**config.mk**
```make
export PLATFORM = ihp-sg13g2
export DESIGN_NAME = vga_timing_scaler
export DESIGN_NICKNAME = d
export VERILOG_FILES = /design/src/rtl/vga_timing_scaler.sv
export SDC_FILE = /design/constraint.sdc
export NUM_CORES = 1
export LEC_CHECK = 0
export BUFFER_PORTS_ARGS = -buffer_cell sg13g2_buf_2
export CAP_MARGIN = 0
export CORE_ASPECT_RATIO = 0.75
export CORE_MARGIN = 20
export CORE_UTILIZATION = 45
export DETAILED_ROUTE_END_ITERATION = 6
export GPL_ROUTABILITY_DRIVEN = 0
export PLACE_DENSITY = 0.75
export SYNTH_ARGS = -nofsm -noshare
export SYNTH_HDL_FRONTEND = slang
export SYNTH_SLANG_ARGS = --single-unit
```
**constraint.sdc**
```tcl
create_clock -name clk_pixel -period 1.8 [get_ports clk_pixel]
set_clock_uncertainty 0.15 [all_clocks]
set_input_delay 0.18 -clock clk_pixel [delete_from_list [all_inputs] [get_ports clk_pixel]]
set_output_delay 0.18 -clock clk_pixel [all_outputs]
set_load 0.01 [all_outputs]
```
**src/rtl/vga_timing_scaler.sv**
```systemverilog
// Raster timing generator with integer pixel replication and a delayed output
// stage, so sync/blank line up with a pixel FIFO of fixed read latency.
module vga_timing_scaler #(
  parameter int C_resolution_x      = 640,
  parameter int C_hsync_front_porch = 16,
  parameter int C_hsync_pulse       = 96,
  parameter int C_hsync_back_porch  = 48,
  parameter int C_resolution_y      = 480,
  parameter int C_vsync_front_porch = 10,
  parameter int C_vsync_pulse       = 2,
  parameter int C_vsync_back_porch  = 33,
  parameter int C_hsync_polarity    = 0,
  parameter int C_vsync_polarity    = 0,
  parameter int C_scale_x           = 1,
  parameter int C_scale_y           = 1,
  parameter int C_latency           = 0,
  parameter int C_color_bits        = 8
) (
  input  logic                    clk_pixel,
  input  logic                    reset_n,
  output logic                    fetch_next,
  output logic                    line_repeat,
  output logic                    frame_start,
  output logic [11:0]             beam_x,
  output logic [10:0]             beam_y,
  input  logic [C_color_bits-1:0] red_byte,
  input  logic [C_color_bits-1:0] green_byte,
  input  logic [C_color_bits-1:0] blue_byte,
  output logic [C_color_bits-1:0] vga_r,
  output logic [C_color_bits-1:0] vga_g,
  output logic [C_color_bits-1:0] vga_b,
  output logic                    vga_hsync,
  output logic                    vga_vsync,
  output logic                    vga_vblank,
  output logic                    vga_blank,
  output logic                    vga_de
);

  localparam int FX = C_resolution_x + C_hsync_front_porch + C_hsync_pulse + C_hsync_back_porch;
  localparam int FY = C_resolution_y + C_vsync_front_porch + C_vsync_pulse + C_vsync_back_porch;

  localparam logic [11:0] X_RES  = 12'(C_resolution_x);
  localparam logic [11:0] X_HS0  = 12'(C_resolution_x + C_hsync_front_porch);
  localparam logic [11:0] X_HS1  = 12'(C_resolution_x + C_hsync_front_porch + C_hsync_pulse);
  localparam logic [11:0] X_LAST = 12'(FX - 1);
  localparam logic [10:0] Y_RES  = 11'(C_resolution_y);
  localparam logic [10:0] Y_VS0  = 11'(C_resolution_y + C_vsync_front_porch);
  localparam logic [10:0] Y_VS1  = 11'(C_resolution_y + C_vsync_front_porch + C_vsync_pulse);
  localparam logic [10:0] Y_LAST = 11'(FY - 1);
  localparam logic [1:0]  SX_LAST = 2'(C_scale_x - 1);
  localparam logic [1:0]  SY_LAST = 2'(C_scale_y - 1);
  localparam logic        HS_POL = 1'(C_hsync_polarity);
  localparam logic        VS_POL = 1'(C_vsync_polarity);

  if ((C_scale_x < 1) || (C_scale_x > 4) ||
      ((C_resolution_x % ((C_scale_x < 1) ? 1 : C_scale_x)) != 0)) begin : g_bad_scale_x
    $error("vga_timing_scaler: C_scale_x must be 1..4 and divide C_resolution_x");
  end
  if ((C_scale_y < 1) || (C_scale_y > 4) ||
      ((C_resolution_y % ((C_scale_y < 1) ? 1 : C_scale_y)) != 0)) begin : g_bad_scale_y
    $error("vga_timing_scaler: C_scale_y must be 1..4 and divide C_resolution_y");
  end
  if ((C_latency < 0) || (C_latency > 7)) begin : g_bad_latency
    $error("vga_timing_scaler: C_latency must be 0..7");
  end

  logic [11:0] x_q, x_d;
  logic [10:0] y_q, y_d;
  logic [1:0]  sub_x_q, sub_x_d;
  logic [1:0]  sub_y_q, sub_y_d;
  logic        x_wrap, y_wrap;
  logic        active0, hs0, vs0, vb0;
  logic [3:0]  stage0, stage_del;

  always_comb begin
    x_wrap  = (x_q == X_LAST);
    y_wrap  = (y_q == Y_LAST);
    x_d     = x_wrap ? 12'd0 : x_q + 12'd1;
    y_d     = y_q;
    sub_x_d = sub_x_q;
    sub_y_d = sub_y_q;
    if (x_wrap) begin
      sub_x_d = 2'd0;
    end else if (x_q < X_RES) begin
      sub_x_d = (sub_x_q == SX_LAST) ? 2'd0 : sub_x_q + 2'd1;
    end
    if (x_wrap) begin
      y_d = y_wrap ? 11'd0 : y_q + 11'd1;
      if (y_wrap) begin
        sub_y_d = 2'd0;
      end else if (y_q < Y_RES) begin
        sub_y_d = (sub_y_q == SY_LAST) ? 2'd0 : sub_y_q + 2'd1;
      end
    end
  end

  always_ff @(posedge clk_pixel or negedge reset_n) begin
    if (!reset_n) begin
      x_q     <= '0;
      y_q     <= '0;
      sub_x_q <= '0;
      sub_y_q <= '0;
    end else begin
      x_q     <= x_d;
      y_q     <= y_d;
      sub_x_q <= sub_x_d;
      sub_y_q <= sub_y_d;
    end
  end

  always_comb begin
    active0 = (x_q < X_RES) && (y_q < Y_RES);
    hs0     = (x_q >= X_HS0) && (x_q < X_HS1);
    vs0     = (y_q >= Y_VS0) && (y_q < Y_VS1);
    vb0     = (y_q >= Y_RES);
    stage0  = {active0, hs0, vs0, vb0};
  end

  assign fetch_next  = active0 && (sub_x_q == 2'd0);
  // Looks ahead at the line about to start: replay when it is a repeated row.
  assign line_repeat = x_wrap && (y_d < Y_RES) && (sub_y_d != 2'd0);
  assign frame_start = (x_q == 12'd0) && (y_q == 11'd0);
  assign beam_x      = x_q;
  assign beam_y      = y_q;

  if (C_latency > 0) begin : g_delay
    logic [3:0] sr_q [C_latency];
    always_ff @(posedge clk_pixel or negedge reset_n) begin
      if (!reset_n) begin
        for (int i = 0; i < C_latency; i++) sr_q[i] <= '0;
      end else begin
        for (int i = C_latency - 1; i > 0; i--) sr_q[i] <= sr_q[i-1];
        sr_q[0] <= stage0;
      end
    end
    assign stage_del = sr_q[C_latency-1];
  end else begin : g_no_delay
    assign stage_del = stage0;
  end

  logic                    de_q, blank_q, vblank_q, hsync_q, vsync_q;
  logic [C_color_bits-1:0] r_q, g_q, b_q;

  always_ff @(posedge clk_pixel or negedge reset_n) begin
    if (!reset_n) begin
      de_q     <= 1'b0;
      blank_q  <= 1'b1;
      vblank_q <= 1'b0;
      hsync_q  <= ~HS_POL;
      vsync_q  <= ~VS_POL;
      r_q      <= '0;
      g_q      <= '0;
      b_q      <= '0;
    end else begin
      de_q     <= stage_del[3];
      blank_q  <= ~stage_del[3];
      vblank_q <= stage_del[0];
      hsync_q  <= ~(stage_del[2] ^ HS_POL);
      vsync_q  <= ~(stage_del[1] ^ VS_POL);
      r_q      <= stage_del[3] ? red_byte   : '0;
      g_q      <= stage_del[3] ? green_byte : '0;
      b_q      <= stage_del[3] ? blue_byte  : '0;
    end
  end

  assign vga_de     = de_q;
  assign vga_blank  = blank_q;
  assign vga_vblank = vblank_q;
  assign vga_hsync  = hsync_q;
  assign vga_vsync  = vsync_q;
  assign vga_r      = r_q;
  assign vga_g      = g_q;
  assign vga_b      = b_q;

endmodule

```
Word level (Yosys, flattened, before mapping)
Cells that the tools add are included.
- output and inout bits: 55
- logic and storage cells: 55
- register bits: 56
- bitwise logic cells: 3
- multiplexer cells: 13
- reduce and logical (&&, ||, !) cells: 13
- $add $sub $neg: 4
- eq/ne operators: 2
- magnitude comparators: 8
- operators with widths (operator ; number):
    < comparator 11 x 9 -> 1 bit, second input constant ; 3
    < comparator 12 x 10 -> 1 bit, second input constant ; 2
    two-way mux 8 bit ; 3
    >= comparator 11 x 9 -> 1 bit, second input constant ; 2
    two-way mux 11 bit ; 2
    two-way mux 2 bit ; 7
    adder 12 x 1 -> 12 bit, second input constant ; 1
    equality test 12 x 10 -> 1 bit, second input constant ; 1
    >= comparator 12 x 10 -> 1 bit, second input constant ; 1
    zero test 12 bit ; 1
    two-way mux 12 bit ; 1
    adder 11 x 1 -> 11 bit, second input constant ; 1
    equality test 11 x 10 -> 1 bit, second input constant ; 1
    zero test 11 bit ; 1
    logical AND 1 bit ; 7
    adder 2 x 1 -> 2 bit, second input constant ; 2
    zero test 2 bit ; 2
    nonzero test 2 bit ; 2
    NOT 1 bit ; 3

Longest topological paths before layout
Gate-level depths: netlist of run 1.
- word-level depth: 7
- gate-level depth with buffers: 7
- depth with buffers taken out: 4

Least setup slack after synthesis of run 1
OpenSTA, ideal clock, no wires.
- path type: flip-flop to output port
- start point: register x_q[0] (netlist: beam_x[0])
- end point: output port line_repeat
- cell stages (with the launch flop): 7
- arrival time: 1088 ps
- setup slack: 382 ps
- buffers on the path: 2
- data required time: 1470 ps
- path through: dfrbpq_1 -> and4_1 -> buf_2 -> and4_1 -> buf_4 -> nand4_1 -> a221oi_1
- longest elaborated chain between the ends: 5
- elaborated cells between the ends (all ways): 7
- ends and longest elaborated chain (element ; RTL line ; text):
    start, declared ; 67 ; logic [11:0] x_q, x_d;
    start signal, assigned ; 99 ; x_q <= '0;
    start signal, assigned ; 104 ; x_q <= x_d;
    equality test 12 x 10 -> 1 bit (*) ; 76 ; x_wrap = (x_q == X_LAST);
    two-way mux 11 bit ; 87 ; if (x_wrap) begin
    < comparator 11 x 9 -> 1 bit ; 121 ; assign line_repeat = x_wrap && (y_d < Y_RES) && (sub_y_d != 2'd0);
    logical AND 1 bit ; 121 ;
    logical AND 1 bit (*) ; 121 ;
    end, declared ; 22 ; output logic line_repeat,
Mark *: on every way between the ends. The rest lies on a longest branch, timed or not.

Final worst setup path of run 1
- start point: register y_q[3] (netlist: beam_y[3])
- end point: output port line_repeat
- longest elaborated chain between the ends: 6
- elaborated cells between the ends (all ways): 12
- ends and longest elaborated chain (element ; RTL line ; text):
    start, declared ; 68 ; logic [10:0] y_q, y_d;
    start signal, assigned ; 105 ; y_q <= y_d;
    adder 11 x 1 -> 11 bit, or another cell as far along ; 88 ; y_d = y_wrap ? 11'd0 : y_q + 11'd1;
    two-way mux 11 bit or two-way mux 2 bit (tied branches) ; 88, 91 ;
    two-way mux 11 bit or two-way mux 2 bit (tied branches) ; 87, 89 ;
    < comparator 11 x 9 -> 1 bit or two-way mux 2 bit (tied branches) ; 121, 87 ;
    logical AND 1 bit or nonzero test 2 bit (tied branches) ; 121 ;
    logical AND 1 bit (*) ; 121 ;
Marks and branches as above.

==> results.py, run 1 <==
metrics = {
    "timing": {
        "pins_over_their_fanout_limit": 0,
        "worst_margin_slew_ps": 239,
        "achievable-frequency_ghz": 0.597,
        "final.period_utilization_pct": 93.0,
        "final-max-slew-violation-count": 0,
        "worst_slack_ps": 126,
        "hold-worst-slack_ps": 141,
        "setup_viol_count_final": 0,
        "finalCriticalPeriod_ps": 1670,
        "maxSlewHeadroom_pct": 90.5,
        "hold_viol": 0,
    },
    "yosys": {
        "synth_top_flop_cell": "dfrbpq_1",
        "synthesis.nets": 241,
        "synth.yosys.seq_area_share_pct": 62.9,
        "synth_top_area_share_pct": 62.9,
        "post_synth_main_area_contributors": "dfrbpq_1, and2_1, xnor2_1, nand4_1, nand3_1",
        "synthDistinctLibCells": 32,
        "synth.ff_latch_count": 56,
        "yosys-top-cells-count": "dfrbpq_1, and2_1, xnor2_1",
        "yosys_warnings": 1,
        "netlist_area_um2": 4360,
        "syn_inst": 215,
        "post_synth.cell_area_avg_um2": 20.3,
        "synth.most_common_cell": "dfrbpq_1",
        "synth_area_leader_cell": "dfrbpq_1",
    },
    "pwr": {
        "power_report.internal_total_w": 0.00192,
        "power.switching_fraction_pct": 13.3,
        "part_of_the_total_power_dissipated_in_combinational_logic_pct": 4.9,
        "power_density_nw_per_um2": 387,
        "leakage_nw": 241,
        "power.switching_w": 0.000294,
        "seqPwrFrac_pct": 75.6,
        "clock_power_share_pct": 19.6,
        "vdd_drop_max_mv": 4.58,
        "power.total_w": 0.00221,
    },
    "worst_setup_path": {
        "worst-endpoint-required_ps": 1470,
        "cp_slowest_stage_delay_ps": 270,
        "path_common_cell": "nand4_1",
        "critPathLaunchType": "flop",
        "path_buf_inv": 1,
        "critical_path_peak_fanout": 7,
        "worstSetupPathType": "reg2out",
        "worst_path_dominant_cell_family": "simple AND/OR/NAND/NOR gates",
        "setup.reg_to_reg.worst_slack_ps": 150,
        "worst_ep_arrival_time_ps": 1340,
        "worstSetupEndpointType": "output port",
        "sequence_of_cells_on_the_critical_path": "nand4_1, nor3_2, nand4_1, a221oi_1, buf_2",
        "cell_type_of_the_slowest_stage_on_the_worst_timing_path": "dfrbpq_1",
    },
    "floorplan": {
        "top_level_ports": 81,
        "fp.dieW_um": 154,
        "initial_utilization_pct": 48.5,
        "taps": 0,
        "num_rows": 21,
        "die-height_um": 125,
        "fp.dieArea_um2": 19300,
        "fp.coreArea_um2": 8990,
    },
    "clock_network": {
        "cts_root_buffer": "buf_4",
        "clock_path_buffers": 2,
        "worst_skew_pair.late_latency_ps": 230,
        "tritoncts": "built",
        "htreeDepth": 3,
        "clock_edge_transition_at_the_registers_on_the_reported_setup_and_hold_paths_ps": 50,
        "numCtsBuffers": 9,
        "clock_sinks": 56,
    },
    "placed_design": {
        "numPortBuffers": 80,
        "post_dp_hpwl_um": 6670,
        "placed_cell_area_um2": 5160,
        "dpl_worst_slack_ps": 136,
    },
    "global_route": {
        "global_route.overflow_total": 0,
        "grt_antenna_before_repair": 0,
        "grt_pass1_vias": 1936,
        "maximum_number_of_pins_on_one_net_before_global_route_repair": 9,
        "grt_first_pass_wirelength_um": 13400,
        "grt_util_all_layers_pct": 6.26,
    },
    "routing": {
        "num_vias": 1937,
        "first_pass_iters": 4,
        "ant_nets": 0,
        "drt_iter0_drc": 103,
        "drt_drc_violations_left": 0,
        "routed_wire_length_per_instance_um": 25.9,
        "routed_wire_length_um": 8870,
        "drt-vias-per-instance": 5.65,
    },
    "outcome": {
        "run_status": "complete, no violations",
    },
    "final_layout": {
        "core_occupancy_in_the_finished_layout_pct": 63.6,
        "proportion_of_layout_cells_with_a_drive_suffix_above_1_pct": 29.4,
        "nNetsFinal": 371,
        "stdcell_area_um2": 5720,
        "flow.area_growth_from_synthesis_pct": 31.1,
        "insertedDiodeCount": 0,
        "fillCellCount": 459,
    },
    "job": {
        "timing.max_cap.violations": 0,
    },
    "hold_path": {
        "worst_hold_path_type": "reg2reg",
    },
}
==> cell usage in the layout (no fill, tap or decap), types with 3 or more instances in the layout <==
cell | netlist | layout
buf_2 | 4 | 83
nand2_1 | 12 | 12
nor4_1 | 6 | 5
o21ai_1 | 7 | 7
nor2_1 | 8 | 8
or4_1 | 3 | 3
and2_1 | 31 | 31
inv_1 | 11 | 11
a21oi_1 | 5 | 5
buf_1 | 3 | 20
dfrbpq_1 | 56 | 54
and4_1 | 4 | 3
dlygate4sd3_1 | 0 | 25
xnor2_1 | 15 | 15
nand3_1 | 11 | 11
nand4_1 | 11 | 11
buf_4 | 1 | 9
nor3_1 | 6 | 6
==> worst reg2reg max path, delay by kind of cell, from the launching register on <==
family          cells  stage delay (ps)
flops               1              240
buf+inv             4              500
compound gates      1               60
simple gates        3              580
==> routing by layer <==
metal | wire length [um] | global-route usage (%) | vias up | share of wire (%)
Metal1 | - | - | 1036 | -
Metal2 | 5330 | 17.2 | 863 | 60
Metal3 | 3410 | 8.91 | 38 | 38
Metal4 | 128 | 0 | 0 | 1.4
Metal5 | 0 | 0 | - | 0
==> power by group through the flow <==
stage / combinational, W / sequential, W / clock, W
floorplan: 0.00000961 / 0.00170 / 0
finish: 0.000108 / 0.00167 / 0.000433
global route: 0.000116 / 0.00167 / 0.000481
detailed placement: 0.0000748 / 0.00169 / 0
global placement: 0.0000738 / 0.00169 / 0
CTS: 0.000108 / 0.00167 / 0.000444
==> state kept, by name, summed over array words and instances (netlist names) <==
signal      count
beam_x         12
beam_y         11
vga_b           8
vga_g           8
vga_r           8
sub_x_q         2
sub_y_q         2
vga_blank       1
vga_de          1
vga_hsync       1
vga_vblank      1
vga_vsync       1
==> cell families (layout without fill, tap and decap cells) <==
kind of cell	Yosys count	count (layout)	share of synthesized area [%]
AOI/OAI and AO/OA	16	16	3.66
buffers and inverters	20	148	3.58
muxes	2	2	0.832
and+or+nand+nor	104	104	23.4
DFF	56	56	62.9
xor gates and xnor gates	17	17	5.66
==> metrics by stage <==
| stage | setup TNS, ps | std cells |
|---|---|---|
| after CTS | 0 | 342 |
| after detailed placement | 0 | 308 |
| after global routing | -5.58 | 343 |
| after floorplan | 0 | 215 |
| final | 0 | 343 |
| after global placement | 0 | 307 |
==> final timing paths <==
kind,start,endpoint,cells past startpoint
worst max-delay path,beam_y[3]$_DFFE_PN0P_,line_repeat,5
worst min-delay path,beam_x[0]$_DFF_PN0_,beam_x[0]$_DFF_PN0_,1
worst max register to register,beam_x[2]$_DFF_PN0_,beam_y[3]$_DFFE_PN0P_,8
worst min register to register,beam_x[0]$_DFF_PN0_,beam_x[0]$_DFF_PN0_,1
max in group asynchronous,reset_n,beam_y[10]$_DFF_PN0_,4
min in group asynchronous,reset_n,vga_g[6]$_DFF_PN0_,2
==> repair_timing <==
item | in CTS | in global routing
setup buffers | 0 | 1
endpoints found under the setup margin | 0 | 3
hold buffers | 25 | 0
hold endpoints to repair | 25 | 0
resized for setup | 0 | 4
==> area by class of cell <==
class,count,area [um2],area share [%]
multi-input combinational,139,1480,25.8
inverter,11,59.9,1.05
timing repair buffer,128,1310,22.8
clock buffer,9,131,2.28
sequential,56,2750,48.0
No activity file was read; power rests on OpenSTA's default activity.
==> inputs of run 2 (changes only) <==
- CAP_MARGIN: 0 -> default
- CORE_MARGIN: 20 -> default
==> results.py, run 2 (synthesis gave the netlist of run 1 again) <==
metrics = {
    "outcome": {
        "run_status": "complete, no violations",
    },
    "clock_network": {
        "htreeDepth": 3,
        "numCtsBuffers": 9,
        "clock_edge_transition_at_the_registers_on_the_reported_setup_and_hold_paths_ps": 50,
        "worst_skew_pair.late_latency_ps": 230,
        "cts_root_buffer": "buf_4",
        "tritoncts": "built",
        "clock_path_buffers": 2,
        "clock_sinks": 56,
    },
    "pwr": {
        "power_report.internal_total_w": 0.00192,
        "power.switching_w": 0.000280,
        "leakage_nw": 266,
        "clock_power_share_pct": 19.1,
        "power.switching_fraction_pct": 12.7,
        "part_of_the_total_power_dissipated_in_combinational_logic_pct": 4.8,
        "vdd_drop_max_mv": 4.43,
        "power_density_nw_per_um2": 383,
        "power.total_w": 0.00220,
        "seqPwrFrac_pct": 76.1,
    },
    "final_layout": {
        "fillCellCount": 494,
        "flow.area_growth_from_synthesis_pct": 31.9,
        "proportion_of_layout_cells_with_a_drive_suffix_above_1_pct": 29.2,
        "most-common-layout-cells": "buf_2, dfrbpq_1, and2_1, buf_1, dlygate4sd3_1",
        "max_ffs_per_register": 12,
        "layout_commonest_cell": "buf_2",
        "nNetsFinal": 377,
        "final_cell_count_no_fill": 349,
        "insertedDiodeCount": 0,
    },
    "global_route": {
        "grt_first_pass_wirelength_um": 13500,
        "grt_util_all_layers_pct": 6.69,
        "grt_pass1_vias": 2010,
        "grt_antenna_before_repair": 0,
        "maximum_number_of_pins_on_one_net_before_global_route_repair": 9,
        "global_route.overflow_total": 0,
    },
    "routing": {
        "drt_iter0_drc": 78,
        "drt-vias-per-instance": 5.54,
        "routed_wire_length_per_instance_um": 24.5,
        "drt_drc_violations_left": 0,
        "num_vias": 1935,
        "routed_wire_length_um": 8570,
        "ant_nets": 0,
        "first_pass_iters": 4,
    },
    "worst_setup_path": {
        "rr_worst_depth": 6,
        "worst_ep_arrival_time_ps": 1390,
        "critPathLaunchType": "flop",
        "worst-endpoint-required_ps": 1470,
        "worstSetupPathType": "reg2out",
        "worstSetupEndpointType": "output port",
        "critical_path_peak_fanout": 6,
    },
    "floorplan": {
        "top_level_ports": 81,
        "taps": 0,
        "fp.dieArea_um2": 17900,
        "fp.coreArea_um2": 9420,
        "num_rows": 22,
        "die-height_um": 120,
        "initial_utilization_pct": 46.3,
        "fp.dieW_um": 149,
    },
    "placed_design": {
        "post_dp_hpwl_um": 6410,
        "numPlacedInstances": 307,
        "numPortBuffers": 80,
        "dpl_worst_slack_ps": 225,
    },
    "timing": {
        "finalCriticalPeriod_ps": 1720,
        "setup_viol_count_final": 0,
        "pins_over_their_fanout_limit": 0,
        "worst_margin_slew_ps": 302,
        "hold_viol": 0,
        "achievable-frequency_ghz": 0.581,
        "worst_slack_ps": 77.8,
        "maxSlewHeadroom_pct": 87.9,
        "final.period_utilization_pct": 95.7,
        "final-max-slew-violation-count": 0,
    },
    "hold_path": {
        "hold-path-cell-count": 1,
        "worst_hold_path_type": "reg2reg",
    },
    "job": {
        "timing.max_cap.violations": 0,
    },
}
## run 2: final timing paths
| path | endpoint | start | slack, ps |
|---|---|---|---|
| worst max-delay path | line_repeat | beam_y[7]$_DFF_PN0_ | 80 |
| worst min-delay path | beam_x[0]$_DFF_PN0_ | beam_x[0]$_DFF_PN0_ | 150 |
| worst max register to register | sub_y_q[1]$_DFF_PN0_ | beam_x[2]$_DFF_PN0_ | 390 |
| worst min register to register | beam_x[0]$_DFF_PN0_ | beam_x[0]$_DFF_PN0_ | 150 |
| max in group asynchronous | vga_r[6]$_DFF_PN0_ | reset_n | 670 |
| min in group asynchronous | beam_y[5]$_DFF_PN0_ | reset_n | 360 |
## run 2: critical path: stages (launching register included)
cell      delay [ps]
dfrbpq_1         230
nor4_1           310
and4_1           320
or4_1            150
a221oi_1          50
buf_2            110
## run 2: area by class of cell
| type | count | area (um2) | area share (%) |
|---|---|---|---|
| Timing Repair Buffer | 134 | 1350 | 23.5 |
| Inverter | 11 | 59.9 | 1.04 |
| Multi-Input combinational cell | 139 | 1470 | 25.5 |
| Sequential cell | 56 | 2750 | 47.8 |
| Clock buffer | 9 | 131 | 2.27 |
## run 2: through the flow
stage / util (%) / setup TNS, ps / instance area, um2 / hold slack (ps)
after floorplan: - / 0 / 4360 / 117
after global placement: 54.6 / 0 / 5150 / 150
after detailed placement: 54.6 / 0 / 5150 / 164
after CTS: 60.4 / 0 / 5690 / 178
after global routing: 61.1 / -12.4 / 5760 / 170
final: 61.1 / 0 / 5760 / 145
## run 2: repair_timing
item	in CTS	in global routing
setup buffers	0	8
endpoints found under the hold margin	26	0
hold buffers	25	0
endpoints found under the setup margin	1	1
cloned	0	0
gates resized for setup	2	4
pin swaps	1	5
## run 2: layer usage
metal	vias to the layer above	wire length, um	global-route usage [%]	part of all wire, %
Metal5	-	27	0	0.32
Metal1	1054	-	-	-
Metal4	2	190	0	2.2
Metal2	845	4820	17.6	56
Metal3	34	3530	10.1	41
## run 2: power groups by stage
stage	Sequential, W	Combinational [W]	Clock, W
after floorplan	0.00170	0.00000961	0
after global placement	0.00169	0.0000743	0
after detailed placement	0.00169	0.0000748	0
after CTS	0.00167	0.000108	0.000437
after global routing	0.00167	0.000117	0.000486
final	0.00167	0.000107	0.000421
==> inputs of run 3 (changes only) <==
- clock period: 1.8 -> 1.7 ns (I/O delays scaled with it)
==> results.py, run 3 (synthesis gave the netlist of run 1 again) <==
metrics = {
    "outcome": {
        "run_status": "complete, no violations",
    },
    "routing": {
        "drt_iter0_drc": 183,
        "ant_nets": 0,
        "routed_wire_length_um": 9010,
        "drt-vias-per-instance": 5.59,
        "drt_drc_violations_left": 0,
        "num_vias": 1995,
        "first_pass_iters": 4,
        "routed_wire_length_per_instance_um": 25.2,
    },
    "worst_setup_path": {
        "timing.critical_path.to": "line_repeat",
        "worst_ep_arrival_time_ps": 1300,
        "rr_endpoint": "sub_y_q[0]$_DFF_PN0_",
        "critical_path_peak_fanout": 3,
        "rr_worst_depth": 6,
        "r2r-start": "beam_x[10]$_DFF_PN0_",
        "worstSetupStartpoint": "beam_x[10]$_DFF_PN0_",
        "setup.reg_to_reg.worst_slack_ps": 270,
        "worstSetupPathType": "reg2out",
        "worstSetupEndpointType": "output port",
        "worst-endpoint-required_ps": 1380,
        "critPathLaunchType": "flop",
    },
    "final_layout": {
        "flow.area_growth_from_synthesis_pct": 33.9,
        "most-common-layout-cells": "buf_2, dfrbpq_1, buf_1, and2_1, dlygate4sd3_1",
        "insertedDiodeCount": 0,
        "proportion_of_layout_cells_with_a_drive_suffix_above_1_pct": 30.5,
        "ff_latch_area_um2": 2760,
        "layout_commonest_cell": "buf_2",
        "fillCellCount": 468,
        "max_ffs_per_register": 12,
        "multi_input_area_um2": 1480,
        "nNetsFinal": 385,
        "final_cell_count_no_fill": 357,
    },
    "clock_network": {
        "htreeDepth": 3,
        "numCtsBuffers": 9,
        "tritoncts": "built",
        "cts_root_buffer": "buf_4",
        "clock_path_buffers": 2,
        "clock_sinks": 56,
        "clock_edge_transition_at_the_registers_on_the_reported_setup_and_hold_paths_ps": 50,
        "worst_skew_pair.late_latency_ps": 230,
    },
    "timing": {
        "finalCriticalPeriod_ps": 1620,
        "final.period_utilization_pct": 95.2,
        "worst_margin_slew_ps": 223,
        "final-max-slew-violation-count": 0,
        "grt_setup_unrepaired": "no",
        "setup_viol_count_final": 0,
        "fin_tns_setup_ps": 0,
        "pins_over_their_fanout_limit": 0,
        "hold_viol": 0,
        "maxSlewHeadroom_pct": 91.1,
        "achievable-frequency_ghz": 0.618,
    },
    "pwr": {
        "power_density_nw_per_um2": 399,
        "part_of_the_total_power_dissipated_in_combinational_logic_pct": 4.9,
        "power_report.internal_total_w": 0.00203,
        "vdd_drop_max_mv": 4.12,
        "clock_power_share_pct": 19.0,
        "leakage_nw": 266,
        "power.switching_w": 0.000296,
        "seqPwrFrac_pct": 76.1,
        "power.switching_fraction_pct": 12.7,
    },
    "floorplan": {
        "die-height_um": 120,
        "fp.dieArea_um2": 17900,
        "fp.coreArea_um2": 9420,
        "num_rows": 22,
        "fp.dieW_um": 149,
        "top_level_ports": 81,
        "initial_utilization_pct": 46.3,
        "taps": 0,
    },
    "global_route": {
        "maximum_number_of_pins_on_one_net_before_global_route_repair": 9,
        "grt_util_all_layers_pct": 6.99,
        "grtUsagemetal4_pct": 0,
        "grt_first_pass_wirelength_um": 13900,
        "global_route.overflow_total": 0,
        "global_route.usage.metal2_pct": 18.3,
        "grt-busiest-layer": "Metal2",
        "grt_antenna_before_repair": 0,
        "global_route.usage.metal3_pct": 10.6,
        "grt_pass1_vias": 2064,
    },
    "placed_design": {
        "post_dp_hpwl_um": 6690,
        "numPlacedInstances": 313,
        "numPortBuffers": 80,
    },
    "hold_path": {
        "worst_hold_path_type": "reg2reg",
        "hold-path-cell-count": 1,
    },
    "job": {
        "timing.max_cap.violations": 0,
    },
}
-- run 3: cell types whose count changed in the layout (fill, tap and decap cells not counted), moves of 2 or more --
cell,change
buf_2,-2
buf_1,+10
dfrbpq_2,+7
dfrbpq_1,-7
-- run 3: final cells by class --
cell class | count | share of cell area (%)
clock buffer | 9 | 2.24
inverter | 11 | 1.03
multi-input combinational | 139 | 25.4
sequential | 56 | 47.3
timing repair buffer | 142 | 24.0
-- run 3: metal layers --
layer / vias to the layer above / wire length, um
Metal1: 1065 / -
Metal2: 877 / 4950
Metal3: 53 / 3820
Metal4: 0 / 230
Metal5: - / 0
-- run 3: how the worst min path moves through the flow --
stage | endpoint | from | slack [ps]
floorplan | vga_b[0]$_DFF_PN0_ | blue_byte[0] | 110
global placement | beam_x[3]$_DFF_PN0_ | beam_x[3]$_DFF_PN0_ | 150
detailed placement | beam_x[2]$_DFF_PN0_ | beam_x[2]$_DFF_PN0_ | 160
CTS | beam_x[2]$_DFF_PN0_ | beam_x[2]$_DFF_PN0_ | 170
global route | beam_x[0]$_DFF_PN0_ | beam_x[0]$_DFF_PN0_ | 160
finish | beam_x[0]$_DFF_PN0_ | beam_x[0]$_DFF_PN0_ | 140
-- run 3: per-stage QoR --
stage	util (%)	hold WS, ps	power (W)	setup WS [ps]	cell area (um2)
2_1_floorplan	-	107	0.00181	292	4360
3_3_place_gp	55.1	152	0.00187	255	5190
3_5_place_dp	55.1	159	0.00187	254	5190
4_1_cts	60.9	173	0.00235	38.2	5740
5_1_grt	62.0	162	0.00241	0.657	5840
6_report	62.0	144	0.00233	81.6	5840
-- run 3: timing repair --
action	4_1_cts	5_1_grt
setup endpoints to repair	1	1
setup buffers	2	8
pin swaps	2	8
endpoints found under the hold margin	25	0
hold buffers	25	0
resized for setup	0	15
-- run 3: power by group through the flow --
stage	clock network, W	logic, W	registers [W]
global placement	0	0.0000781	0.00179
CTS	0.000463	0.000115	0.00177
global route	0.000508	0.000125	0.00177
detailed placement	0	0.0000796	0.00179
floorplan	0	0.0000102	0.00180
finish	0.000444	0.000114	0.00177
-- run 3: critical path: stages, from the launching register on --
cell and delay (ps):
dfrbpq_1 210, nor4_2 200, nand4_1 200, or4_1 250, a221oi_1 90, buf_2 120
